### src/rtl/sra_sequencer.sv
// Moore controller that steps the shared 8-bit datapath through a programmable
// arithmetic shift right: LOAD, N one-bit SRA cycles, STORE, then a Done pulse.
module sra_sequencer #(
    parameter int unsigned CNT_W   = 3,
    parameter logic [3:0]  OP_SRA1 = 4'h6,
    parameter logic [3:0]  OP_PASS = 4'h0
) (
    input  logic             clk,
    input  logic             Reset,
    input  logic             Start,
    input  logic [7:0]       ShAmt,
    output logic             In,
    output logic [1:0]       Bus2,
    output logic [1:0]       Bus5,
    output logic [1:0]       Bus7,
    output logic             AU1B3,
    output logic             AU1B4,
    output logic [4:0]       LR,
    output logic [3:0]       Opcode,
    output logic             Done,
    output logic             Busy,
    output logic [CNT_W-1:0] Count
);

    localparam int unsigned SH_W    = 8;
    localparam int unsigned MAX_CNT = (1 << CNT_W) - 1;

    typedef enum logic [2:0] {
        S_IDLE  = 3'd0,
        S_LOAD  = 3'd1,
        S_SHIFT = 3'd2,
        S_STORE = 3'd3,
        S_DONE  = 3'd4
    } state_t;

    state_t           state;
    state_t           state_nxt;
    logic [CNT_W-1:0] count_load;

    // Shifting further than the counter can hold gives the same full sign fill,
    // so oversize requests saturate at the counter maximum.
    assign count_load = (ShAmt > SH_W'(MAX_CNT)) ? CNT_W'(MAX_CNT) : ShAmt[CNT_W-1:0];

    // State register
    always_ff @(posedge clk or posedge Reset) begin
        if (Reset) begin
            state <= S_IDLE;
        end else begin
            state <= state_nxt;
        end
    end

    // Remaining-shift counter: loaded in LOAD, decremented once per SHIFT cycle
    always_ff @(posedge clk or posedge Reset) begin
        if (Reset) begin
            Count <= '0;
        end else begin
            case (state)
                S_LOAD:  Count <= count_load;
                S_SHIFT: if (Count != '0) Count <= Count - CNT_W'(1);
                default: Count <= Count;
            endcase
        end
    end

    // Next-state logic
    always_comb begin
        state_nxt = state;
        case (state)
            S_IDLE:  if (Start) state_nxt = S_LOAD;
            S_LOAD:  state_nxt = (count_load != '0) ? S_SHIFT : S_STORE;
            S_SHIFT: if (Count <= CNT_W'(1)) state_nxt = S_STORE;
            S_STORE: state_nxt = S_DONE;
            S_DONE:  state_nxt = S_IDLE;
            default: state_nxt = S_IDLE;
        endcase
    end

    // Control decode, purely from the state register
    always_comb begin
        In     = 1'b0;
        Bus2   = 2'b00;
        Bus5   = 2'b00;
        Bus7   = 2'b00;
        AU1B3  = 1'b0;
        AU1B4  = 1'b0;
        LR     = 5'b00000;
        Opcode = OP_PASS;
        Done   = 1'b0;
        Busy   = 1'b0;
        case (state)
            S_LOAD: begin
                In   = 1'b1;
                LR   = 5'b00101;
                Busy = 1'b1;
            end
            S_SHIFT: begin
                Bus2   = 2'b01;
                Bus5   = 2'b01;
                AU1B3  = 1'b1;
                LR     = 5'b00100;
                Opcode = OP_SRA1;
                Busy   = 1'b1;
            end
            S_STORE: begin
                Bus7  = 2'b10;
                AU1B4 = 1'b1;
                LR    = 5'b10000;
                Busy  = 1'b1;
            end
            S_DONE: begin
                Done = 1'b1;
            end
            default: ;
        endcase
    end

endmodule

### config.mk
export PLATFORM = ihp-sg13g2
export DESIGN_NAME = sra_sequencer
export DESIGN_NICKNAME = d
export VERILOG_FILES = /design/src/rtl/sra_sequencer.sv
export SDC_FILE = /design/constraint.sdc
export NUM_CORES = 1
export LEC_CHECK = 0
export BUFFER_PORTS_ARGS = -buffer_cell sg13g2_buf_1
export CORE_AREA = 18 18 81 84
export DETAILED_ROUTE_END_ITERATION = 10
export DIE_AREA = 0 0 99 102
export SLEW_MARGIN = 0
export SYNTH_ARGS = -nofsm -noshare
export SYNTH_HDL_FRONTEND = slang
export SYNTH_SLANG_ARGS = --single-unit
### constraint.sdc
create_clock -name clk -period 0.8 [get_ports clk]
set_input_delay 0.08 -clock clk [delete_from_list [all_inputs] [get_ports clk]]
set_output_delay 0.08 -clock clk [all_outputs]
set_load 0.01 [all_outputs]
### Word level (Yosys, flattened, before mapping)

Index checks and enable logic that the tools add are counted.

* bits in registers: 6
* input bits: 11
* output and inout port bits: 23
* word-level logic and storage cells: 35

* $add $sub $neg: 1
* order comparisons: 2
* equality and inequality tests: 7
* mux-type cells: 16
* reductions and logical operators: 7

Operators with widths (count)
* 2-to-1 mux 3 bit: 5
* one-hot mux 5 bit (3 select lines): 1
* one-hot mux 3 bit (4 select lines): 1
* > comparator 8 x 3 -> 1 bit (second input constant): 1
* 2-to-1 mux 1 bit: 7
* equality test 3 x 2 -> 1 bit (second input constant): 2
* != test 2 bit (second input constant): 3
* one-hot mux 3 bit (2 select lines): 1
* nonzero test 3 bit: 2
* AND reduction 2 bit: 2
* equality test 3 x 1 -> 1 bit (second input constant): 1
* equality test 3 bit (second input constant): 1
* less-or-equal comparator 3 x 1 -> 1 bit (second input constant): 1
* zero test 3 bit: 1
* OR reduction 3 bit: 1
* subtractor 3 x 1 -> 3 bit (second input constant): 1
* 2-to-1 mux 2 bit: 1
* nonzero test 2 bit: 1

### Logic depth before layout (Yosys ltp)

Gate-level depths: netlist of run 1.

* depth in word-level cells: 5
* mapped depth: 5
* depth with buffers taken out: 4

### Worst setup path before layout of run 1

Ideal clock, no wire load.

* path type: reg-to-reg
* from: register state[1]
* to: register Count[0]
* library setup time: 0.125 ns
* arrival: 0.680 ns
* data required time: 0.675 ns
* setup slack: -0.005 ns
* stages on the path, launching flop included: 6
* path buffers: 1
* period minus slack after synthesis: 0.805 ns
* cell sequence: dfrbpq_1 > buf_16 > nand2b_2 > nor2_1 > a221oi_1 > a21oi_1

* word-level cells in the longest chain between the ends: 3
* elaborated cells on any way between the ends: 6
* those cells by class: eq/ne: 3; mux: 1; reduce/logical: 2

RTL lines
* start, declared: RTL line 36 `state_t state;`
* start signal, assigned: RTL line 49 `state <= state_nxt;`
* equality test 3 x 2 -> 1 bit or equality test 3 x 1 -> 1 bit (tied branches): RTL line 58 `case (state)`
* != test 2 bit (no line) or nonzero test 2 bit (tied branches)
* AND reduction 2 bit (no line)
* end signal, assigned: RTL line 59 `S_LOAD: Count <= count_load;`
* end signal, assigned: RTL line 60 `S_SHIFT: if (Count != '0) Count <= Count - CNT_W'(1);`
* end signal, assigned: RTL line 61 `default: Count <= Count;`
* end, declared: RTL line 22 `output logic [CNT_W-1:0] Count`

Parallel ways exist; a longest one is shown, timed or not.
A chain may end at the register's enable or synchronous reset.

### Final worst setup path of run 1

* from: register state[1]
* to: register state[0]

* word-level cells in the longest chain between the ends: 3
* elaborated cells on any way between the ends: 8
* those cells by class: eq/ne: 5; mux: 1; reduce/logical: 2

RTL lines
* equality test 3 x 2 -> 1 bit or zero test 3 bit (tied branches): RTL line 69 `case (state)`
* != test 2 bit (no line)
* AND reduction 2 bit (no line)

Parallel ways exist; a longest one is shown, timed or not.

==> flow_summary.json, run 1 <==
{
  "status": "finished, violations left",
  "violations": "negative setup slack",
  "rsz0062_at_grt": "true",
  "powerDensity_nw_per_um2": 1640,
  "crit_start": "state[1]",
  "cts_sinks": 6,
  "fin_skew_ns": 0.00266,
  "hold_path_class": "input pin to flop",
  "worstPathRequired_ns": 0.81,
  "netlist_instances": 69,
  "vias": 512,
  "synthTopCellsByArea": "dfrbpq_1 33%, buf_1 13%, o21ai_1 6.0%",
  "setup_ws_ns": -0.0250,
  "drt-initial-drc-count": 63,
  "num_antenna_cells": 0,
  "die_y_um": 102,
  "hp-start": "ShAmt[2]",
  "gp_congestion": 0.533,
  "drive_above_1_share_pct": 36.6,
  "area_growth_syn_to_layout_pct": 34.1,
  "grt_pass1_vias": 520,
  "drv_cap": 0,
  "min_to": "state[0]",
  "slew_viol_final": 0,
  "taps": 0,
  "crit_fanout": 4,
  "io_buffers": 26,
  "drc": 0,
  "numCtsBuffers": 3,
  "placed_area_sq_um": 1020,
  "track_usage_pct": 3.45,
  "ys_seq_area_share_pct": 32.5,
  "finalCriticalPeriod_ns": 0.825,
  "synth_common_cells": "16 x buf_1, 6 x dfrbpq_1, 6 x nor2_1, 6 x o21ai_1",
  "synth_most_common_cell": "buf_1",
  "end_kind": "flop",
  "max_freq_mhz": 1210,
  "grt_pass1_wl_um": 3660,
  "cp-start-kind": "flop",
  "synth_area_leader_cell": "dfrbpq_1",
  "highest_layer": "Metal4",
  "io_pins": 34,
  "cts_max_level": 1,
  "wl_um": 2490,
  "grt_overflow": 0,
  "clk_latency_ns": 0.15,
  "path_clk_slew_ns": 0.04,
  "core_area_sq_um": 4010,
  "cts_tree": "built",
  "synth.distinct_cells": 25,
  "synth.top_cell.area_share_pct": 32.5,
  "grt_max_degree": 7,
  "min_path_cells": 2,
  "drv_fanout": 0,
  "synth_seq_cells": 6,
  "worstReg2RegEnd": "state[0]",
  "dieArea_sq_um": 10100,
  "p_leak_nw": 179,
  "ant_nets": 0,
  "finalSetupViolations": 7,
  "viasPerCell": 5.07,
  "cts_buffer_depth": 2,
  "timing.rr.start": "state[1]",
  "wl_metal2_um": 1510,
  "worst_slew_pin_slew_ns": 0.192,
  "final_nets": 114,
  "period_share_pct": 103,
  "r2r_cells": 4,
  "r2r_slack_ns": -0.03,
  "antenna_found_initial": 0,
  "hold_viol": 0,
  "dp_hpwl_um": 1960,
  "metal4WireLength_um": 5,
  "critPathKind": "flop to flop",
  "fin_area_sq_um": 1210,
  "worst_ir_drop_vdd_mv": 10.6,
  "rows": 17,
  "root_buffer": "buf_2",
  "yosysWarnings": 1,
  "route.metal3.wl_um": 973,
  "critPathArrivalTime_ns": 0.84,
  "syn-cell-area_sq_um": 904,
  "wl_per_cell_um": 24.6,
  "initial_core_util_pct": 22.5,
  "slew_headroom_pct": 92.3,
  "post-place-ws_ns": -0.00281,
  "die_x_um": 99,
  "synth-main-ff-cell": "dfrbpq_1",
  "dr.pass1.iters": 4,
  "syn_avg_cell_area_sq_um": 13.1
}
==> metal layers <==
layer,vias up,GRT usage [%]
Metal5,-,0
Metal4,0,0
Metal3,4,4.46
Metal2,230,9.92
Metal1,278,-
==> critical path, cell delays in order, from the launching register on <==
cell	delay, ns
dfrbpq_2	0.21
nand2b_2	0.14
nor3_2	0.11
nand3b_1	0.11
o21ai_1	0.12
==> repair_timing <==
item,CTS,global route
setup buffers,3,4
cloned,0,0
hold buffers,0,0
pin swaps,1,4
endpoints found under the setup margin,14,16
resized for setup,22,12
==> cell families (layout without fill, tap and decap cells) <==
| group | count (synthesis) | in the layout | share of synthesized area, % |
|---|---|---|---|
| AOI/OAI and AO/OA | 13 | 13 | 14.3 |
| other | 1 | 7 | 0.803 |
| buffers and inverters | 22 | 48 | 22.9 |
| and+or+nand+nor | 27 | 27 | 29.5 |
| DFF | 6 | 6 | 32.5 |
==> registers in the layout, indices dropped and copies added, names as in the netlist <==
| name | count |
|---|---|
| Count | 3 |
| state | 3 |
==> per-stage QoR <==
step	cells	power, mW	hold slack, ns	util (%)	setup TNS [ns]
5_1_grt	101	2.13	0.125	30.2	-0.741
3_3_place_gp	92	1.53	0.256	25.4	0
4_1_cts	97	1.86	0.113	28.3	-0.0106
3_5_place_dp	92	1.55	0.270	25.4	-0.00281
6_report	101	1.98	0.108	30.2	-0.0853
2_1_floorplan	75	1.38	0.161	-	0
==> worst max-delay path by stage <==
stage                           to  slack, ns
after floorplan            Bus7[1]       0.01
after global placement        Done       0.03
after detailed placement  state[0]     -0.003
after CTS                    LR[2]      -0.01
after global routing      state[0]      -0.08
final                     state[0]      -0.03
==> power breakdown <==
group	internal [mW]	switching (mW)
registers	0.611	0.112
logic	0.538	0.574
clock network	0.0737	0.0737
total	1.22	0.759
==> cells in the final DEF (no fill, tap or decap), drive strengths merged, types with 2 or more instances in the layout <==
master,Yosys,routed
nand2,2,2
nor3,5,5
buf,18,44
nor4,2,2
inv,4,4
dfrbpq,6,6
o21ai,6,6
nor2,6,6
or2,3,3
nand2b,4,4
a21oi,4,4
tielo,1,7
==> final cells by class <==
type                       count  area, sq um
inverter                       4         30.8
sequential                     6          299
multi-input combinational     40          441
clock buffer                   3         27.2
fill                         284         2800
tie                            7         50.8
timing repair buffer          41          363
(Power assumes the default switching activity.)
==> inputs of run 2 (changes only) <==
ABC_AREA = 1   (was not set)
==> flow_summary.json, run 2 <==
{
  "syn_avg_cell_area_sq_um": 11.6,
  "synth_xor_area_share_pct": 0,
  "ant_nets": 0,
  "grt_pass1_wl_um": 3540,
  "synth-main-ff-cell": "dfrbpq_1",
  "setup_ws_ns": -0.0715,
  "path_clk_slew_ns": 0.04,
  "crit_fanout": 5,
  "route.metal3.wl_um": 879,
  "root_buffer": "buf_2",
  "timing.rr.start": "state[2]",
  "track_usage_pct": 3.24,
  "viasPerCell": 4.69,
  "vias": 553,
  "worst_slew_pin_slew_ns": 0.176,
  "grt_overflow": 0,
  "violations": "negative setup slack",
  "synth.distinct_cells": 19,
  "period_share_pct": 109,
  "final_cell_mix": "30 x buf_1, 20 x buf_2, 11 x nand2_1",
  "io_pins": 34,
  "wl_metal2_um": 1470,
  "fin_area_sq_um": 1290,
  "cp-start-kind": "flop",
  "synth_area_leader_cell": "dfrbpq_1",
  "slew_headroom_pct": 93.0,
  "seqCellArea_sq_um": 299,
  "grt_pass1_vias": 552,
  "wl_per_cell_um": 20.1,
  "synth_common_cells": "15 x buf_1, 12 x nand2_1, 8 x nor2_1",
  "synth.top_cell.area_share_pct": 34.8,
  "crit_chain": "buf_2 > nor3_2 > buf_2 > buf_2",
  "hold_path_class": "input pin to flop",
  "status": "finished, violations left",
  "synth_comb_area_leader": "simple AND/OR/NAND/NOR gates",
  "post-place-ws_ns": -0.0261,
  "critPathCapture": "Opcode[2]",
  "synth_seq_cells": 6,
  "rows": 17,
  "final_nets": 131,
  "num_antenna_cells": 0,
  "die_y_um": 102,
  "synth_most_common_cell": "buf_1",
  "metal4WireLength_um": 20,
  "synthTopCellsByArea": "dfrbpq_1 35%, buf_1 13%, nand2_1 10%",
  "slew_viol_final": 0,
  "clk_latency_ns": 0.14,
  "critPathKind": "flop to primary output",
  "p_switching_mw": 0.811,
  "finalSetupViolations": 15,
  "placed_area_sq_um": 1070,
  "critPathMaxStageDelay_ns": 0.21,
  "syn-cell-area_sq_um": 846,
  "crit_slowest_cell": "dfrbpq_2",
  "mostFrequentLayoutCell": "buf_1",
  "multi_input_area_sq_um": 392,
  "worst_ir_drop_vdd_mv": 9.46,
  "dr.pass1.iters": 4,
  "taps": 0,
  "dieArea_sq_um": 10100,
  "hold_ws_ns": 0.148,
  "ys_seq_area_share_pct": 34.8,
  "wl_um": 2370,
  "drive_above_1_share_pct": 31.4,
  "cts_sinks": 6,
  "grt_max_degree": 7,
  "initial_core_util_pct": 21.1,
  "powerDensity_nw_per_um2": 1660,
  "finalCriticalPeriod_ns": 0.871,
  "io_buffers": 26,
  "end_kind": "primary output",
  "path_buf_inv": 3,
  "fillCellCount": 289,
  "area_growth_syn_to_layout_pct": 53.0,
  "muxShareOfSynthArea_pct": 0,
  "hp-start": "ShAmt[0]",
  "synth-compound-area-share_pct": 7.51,
  "postLayoutCoreUtil_pct": 32.3,
  "max_freq_mhz": 1150,
  "rsz0062_at_grt": "true",
  "comb_power_share_pct": 60.1,
  "worstPathRequired_ns": 0.72,
  "p_leak_nw": 174,
  "cts_max_level": 1,
  "worstReg2RegEnd": "Count[2]",
  "crit_start": "state[2]",
  "fin_skew_ns": 0.00204,
  "p_seq_share_pct": 33.2,
  "die_x_um": 99,
  "core_area_sq_um": 4010,
  "yosysWarnings": 1,
  "numCtsBuffers": 3,
  "drc": 0,
  "netlist_instances": 73,
  "dp_hpwl_um": 1840,
  "gp_congestion": 0.490,
  "worst_path_most_repeated_cell": "buf_2",
  "intPower_mw": 1.34,
  "synthSimpleGateAreaFrac_pct": 36.5,
  "cp_top_family": "buffers and inverters",
  "hold_viol": 0,
  "cts_buffer_depth": 2,
  "drt-initial-drc-count": 54,
  "drv_fanout": 0,
  "switching_share_pct": 37.7,
  "r2r_cells": 7,
  "r2r_slack_ns": -0.06,
  "biggestRegsByFlops": "Count x3, state x3",
  "path_depth": 4,
  "antenna_found_initial": 0,
  "cts_tree": "built",
  "drv_cap": 0,
  "critPathArrivalTime_ns": 0.79,
  "clock_power_share_pct": 6.7
}
-- run 2: worst reg2reg max path, delay by kind of cell (launching register included) --
family,cells,stage delay (ns)
DFF,1,0.21
buffers and inverters,2,0.20
and+or+nand+nor,5,0.34
-- run 2: cells by family after synthesis --
family	count (synthesis)
buffers and inverters	23
other	1
flip-flops	6
AND/OR/NAND/NOR	36
AO/OA/AOI/OAI	7
-- run 2: metrics by stage --
stage / power [mW] / setup TNS (ns) / instances
finish: 2.15 / -0.614 / 118
global route: 2.32 / -1.49 / 118
CTS: 2.00 / -0.411 / 116
detailed placement: 1.66 / -0.0447 / 102
global placement: 1.65 / -0.0111 / 102
floorplan: 1.29 / -0.0421 / 79
-- run 2: cell type report --
type	instances	area share, %
Sequential cell	6	23.1
Timing Repair Buffer	51	35.3
Tie cell	7	3.93
Clock buffer	3	2.10
Inverter	8	5.19
Multi-Input combinational cell	43	30.3
-- run 2: worst min path at each step --
stage	to	slack [ns]	cells after the start
2_1_floorplan	state[0]	0.23	2
3_3_place_gp	Count[2]	0.29	2
3_5_place_dp	Count[2]	0.29	2
4_1_cts	state[0]	0.15	4
5_1_grt	state[0]	0.15	4
6_report	state[0]	0.15	4
-- run 2: per-layer routing --
metal | vias to the layer above | share of wire [%] | GRT usage [%]
Metal5 | - | 0 | 0
Metal4 | 0 | 0.84 | 0
Metal3 | 4 | 37 | 4.16
Metal2 | 243 | 62 | 9.36
Metal1 | 306 | - | -
-- run 2: timing repair --
| item | in CTS | in global routing |
|---|---|---|
| hold buffers | 0 | 0 |
| setup endpoints to repair | 14 | 18 |
| setup buffers | 11 | 4 |
| gates resized for setup | 14 | 13 |
| pin swaps | 3 | 4 |
-- run 2: power groups by stage --
| stage | logic [mW] | clock network, mW | registers (mW) |
|---|---|---|---|
| floorplan | 0.569 | 0 | 0.719 |
| global placement | 0.934 | 0 | 0.715 |
| detailed placement | 0.947 | 0 | 0.715 |
| CTS | 1.15 | 0.145 | 0.710 |
| global route | 1.43 | 0.158 | 0.727 |
| finish | 1.29 | 0.144 | 0.713 |
==> inputs of run 3 (changes only) <==
PLACE_DENSITY = 0.44   (was not set)
==> flow_summary.json, run 3 (synthesis results as in run 2) <==
{
  "io_pins": 34,
  "mostFrequentLayoutCell": "buf_1",
  "viasPerCell": 4.41,
  "dp_hpwl_um": 1840,
  "finalNonFillerCells": 123,
  "core_area_sq_um": 4010,
  "crit_chain": "inv_8 > nand3_1 > buf_4 > o21ai_1 > a21oi_1 > nor2_1",
  "dr.pass1.iters": 4,
  "status": "finished, violations left",
  "vias": 543,
  "track_usage_pct": 3.17,
  "p_leak_nw": 168,
  "gp_congestion": 0.470,
  "grt_overflow": 0,
  "initial_core_util_pct": 21.1,
  "powerDensity_nw_per_um2": 1680,
  "root_buffer": "buf_2",
  "grt_pass1_vias": 543,
  "wl_per_cell_um": 18.8,
  "drt-initial-drc-count": 26,
  "final_nets": 136,
  "io_buffers": 26,
  "wl_um": 2310,
  "crit_slowest_cell": "dfrbpq_2",
  "finalCriticalPeriod_ns": 0.866,
  "period_share_pct": 108,
  "path_clk_slew_ns": 0.04,
  "drc": 0,
  "cts_hold_buf": 0,
  "end_kind": "flop",
  "cp-start-kind": "flop",
  "violations": "negative setup slack",
  "fin_skew_ns": 0.000119,
  "worst_ir_drop_vdd_mv": 24.8,
  "drv_cap": 0,
  "setup_ws_ns": -0.0663,
  "critPathArrivalTime_ns": 0.89,
  "critPathKind": "flop to flop",
  "grt_max_degree": 7,
  "final_cell_mix": "38 x buf_1, 14 x buf_2, 11 x nand2_1",
  "drv_fanout": 0,
  "rows": 17,
  "slew_viol_final": 0,
  "rsz0062_at_grt": "true",
  "antenna_found_initial": 0,
  "grt_pass1_wl_um": 3480,
  "finalSetupViolations": 16,
  "cts_buffer_depth": 2,
  "numCtsBuffers": 3,
  "area_growth_syn_to_layout_pct": 63.1,
  "die_y_um": 102,
  "dieArea_sq_um": 10100,
  "slew_headroom_pct": 92.8,
  "die_x_um": 99,
  "max_freq_mhz": 1150,
  "dp_cells": 103,
  "fin_area_sq_um": 1380,
  "worst_slew_pin_slew_ns": 0.181,
  "hold_viol": 0,
  "biggestRegsByFlops": "Count x3, state x3",
  "drive_above_1_share_pct": 30.1,
  "placed_area_sq_um": 1080,
  "cts_sinks": 6,
  "worstPathRequired_ns": 0.83,
  "cts_tree": "built",
  "crit_fanout": 4,
  "taps": 0,
  "clk_latency_ns": 0.14,
  "hold_path_class": "input pin to flop",
  "cts_max_level": 1,
  "num_antenna_cells": 0,
  "critPathMaxStageDelay_ns": 0.23,
  "ant_nets": 0
}
==> run 3: cell count changes in the layout (fill, tap and decap cells not counted), sizes merged <==
cell and delta:
buf +5
==> run 3: through the flow <==
step                worst slack [ns]  utilization, %  hold WS [ns]  TNS (ns)  power [mW]
floorplan                    -0.0227               -         0.230   -0.0421        1.29
global placement             -0.0288            26.9         0.296   -0.0292        1.68
detailed placement           -0.0362            26.9         0.302   -0.0545        1.67
CTS                          -0.0587            31.3         0.157    -0.513        2.08
global route                  -0.129            34.4         0.169     -1.62        2.50
finish                       -0.0663            34.4         0.153    -0.670        2.31
==> run 3: critical path, delay by kind of cell, from the launching register on <==
kind	cells	cell delay (ns)
compound gates	2	0.16
buf+inv	2	0.16
flops	1	0.23
simple gates	2	0.19
==> run 3: area by class of cell <==
type,instances,area (sq um)
inverters,8,67.1
flip-flops and latches,6,299
fillers,297,2630
repair buffers,56,532
clock buffers,3,27.2
tie cells,7,50.8
multi-input cells,43,403
==> run 3: path summary, 6_finish.rpt <==
kind | startpoint | end | slack, ns | cells after the start
min reg2reg | Count[2] | Count[2] | 0.30 | 2
min in group asynchronous | Reset | state[1] | 0.26 | 2
max reg2reg | state[0] | Count[0] | -0.07 | 6
min | ShAmt[0] | state[0] | 0.15 | 4
max | state[0] | Count[0] | -0.07 | 6
max in group asynchronous | Reset | state[2] | 0.51 | 2
==> run 3: metal layers <==
layer   GRT usage (%)  wire length, um
Metal2           8.70             1450
Metal3           4.42              849
Metal4              0               14
Metal5              0                0
==> run 3: power breakdown <==
group / switching, mW / internal, mW
Clock: 0.0695 / 0.0737
Combinational: 0.666 / 0.798
Sequential: 0.0995 / 0.605
Total: 0.835 / 1.48
==> run 3: repair_timing <==
action / in CTS / in global routing
endpoints found under the setup margin: 13 / 17
pin swaps: 7 / 4
gates resized for setup: 20 / 10
setup buffers: 11 / 7
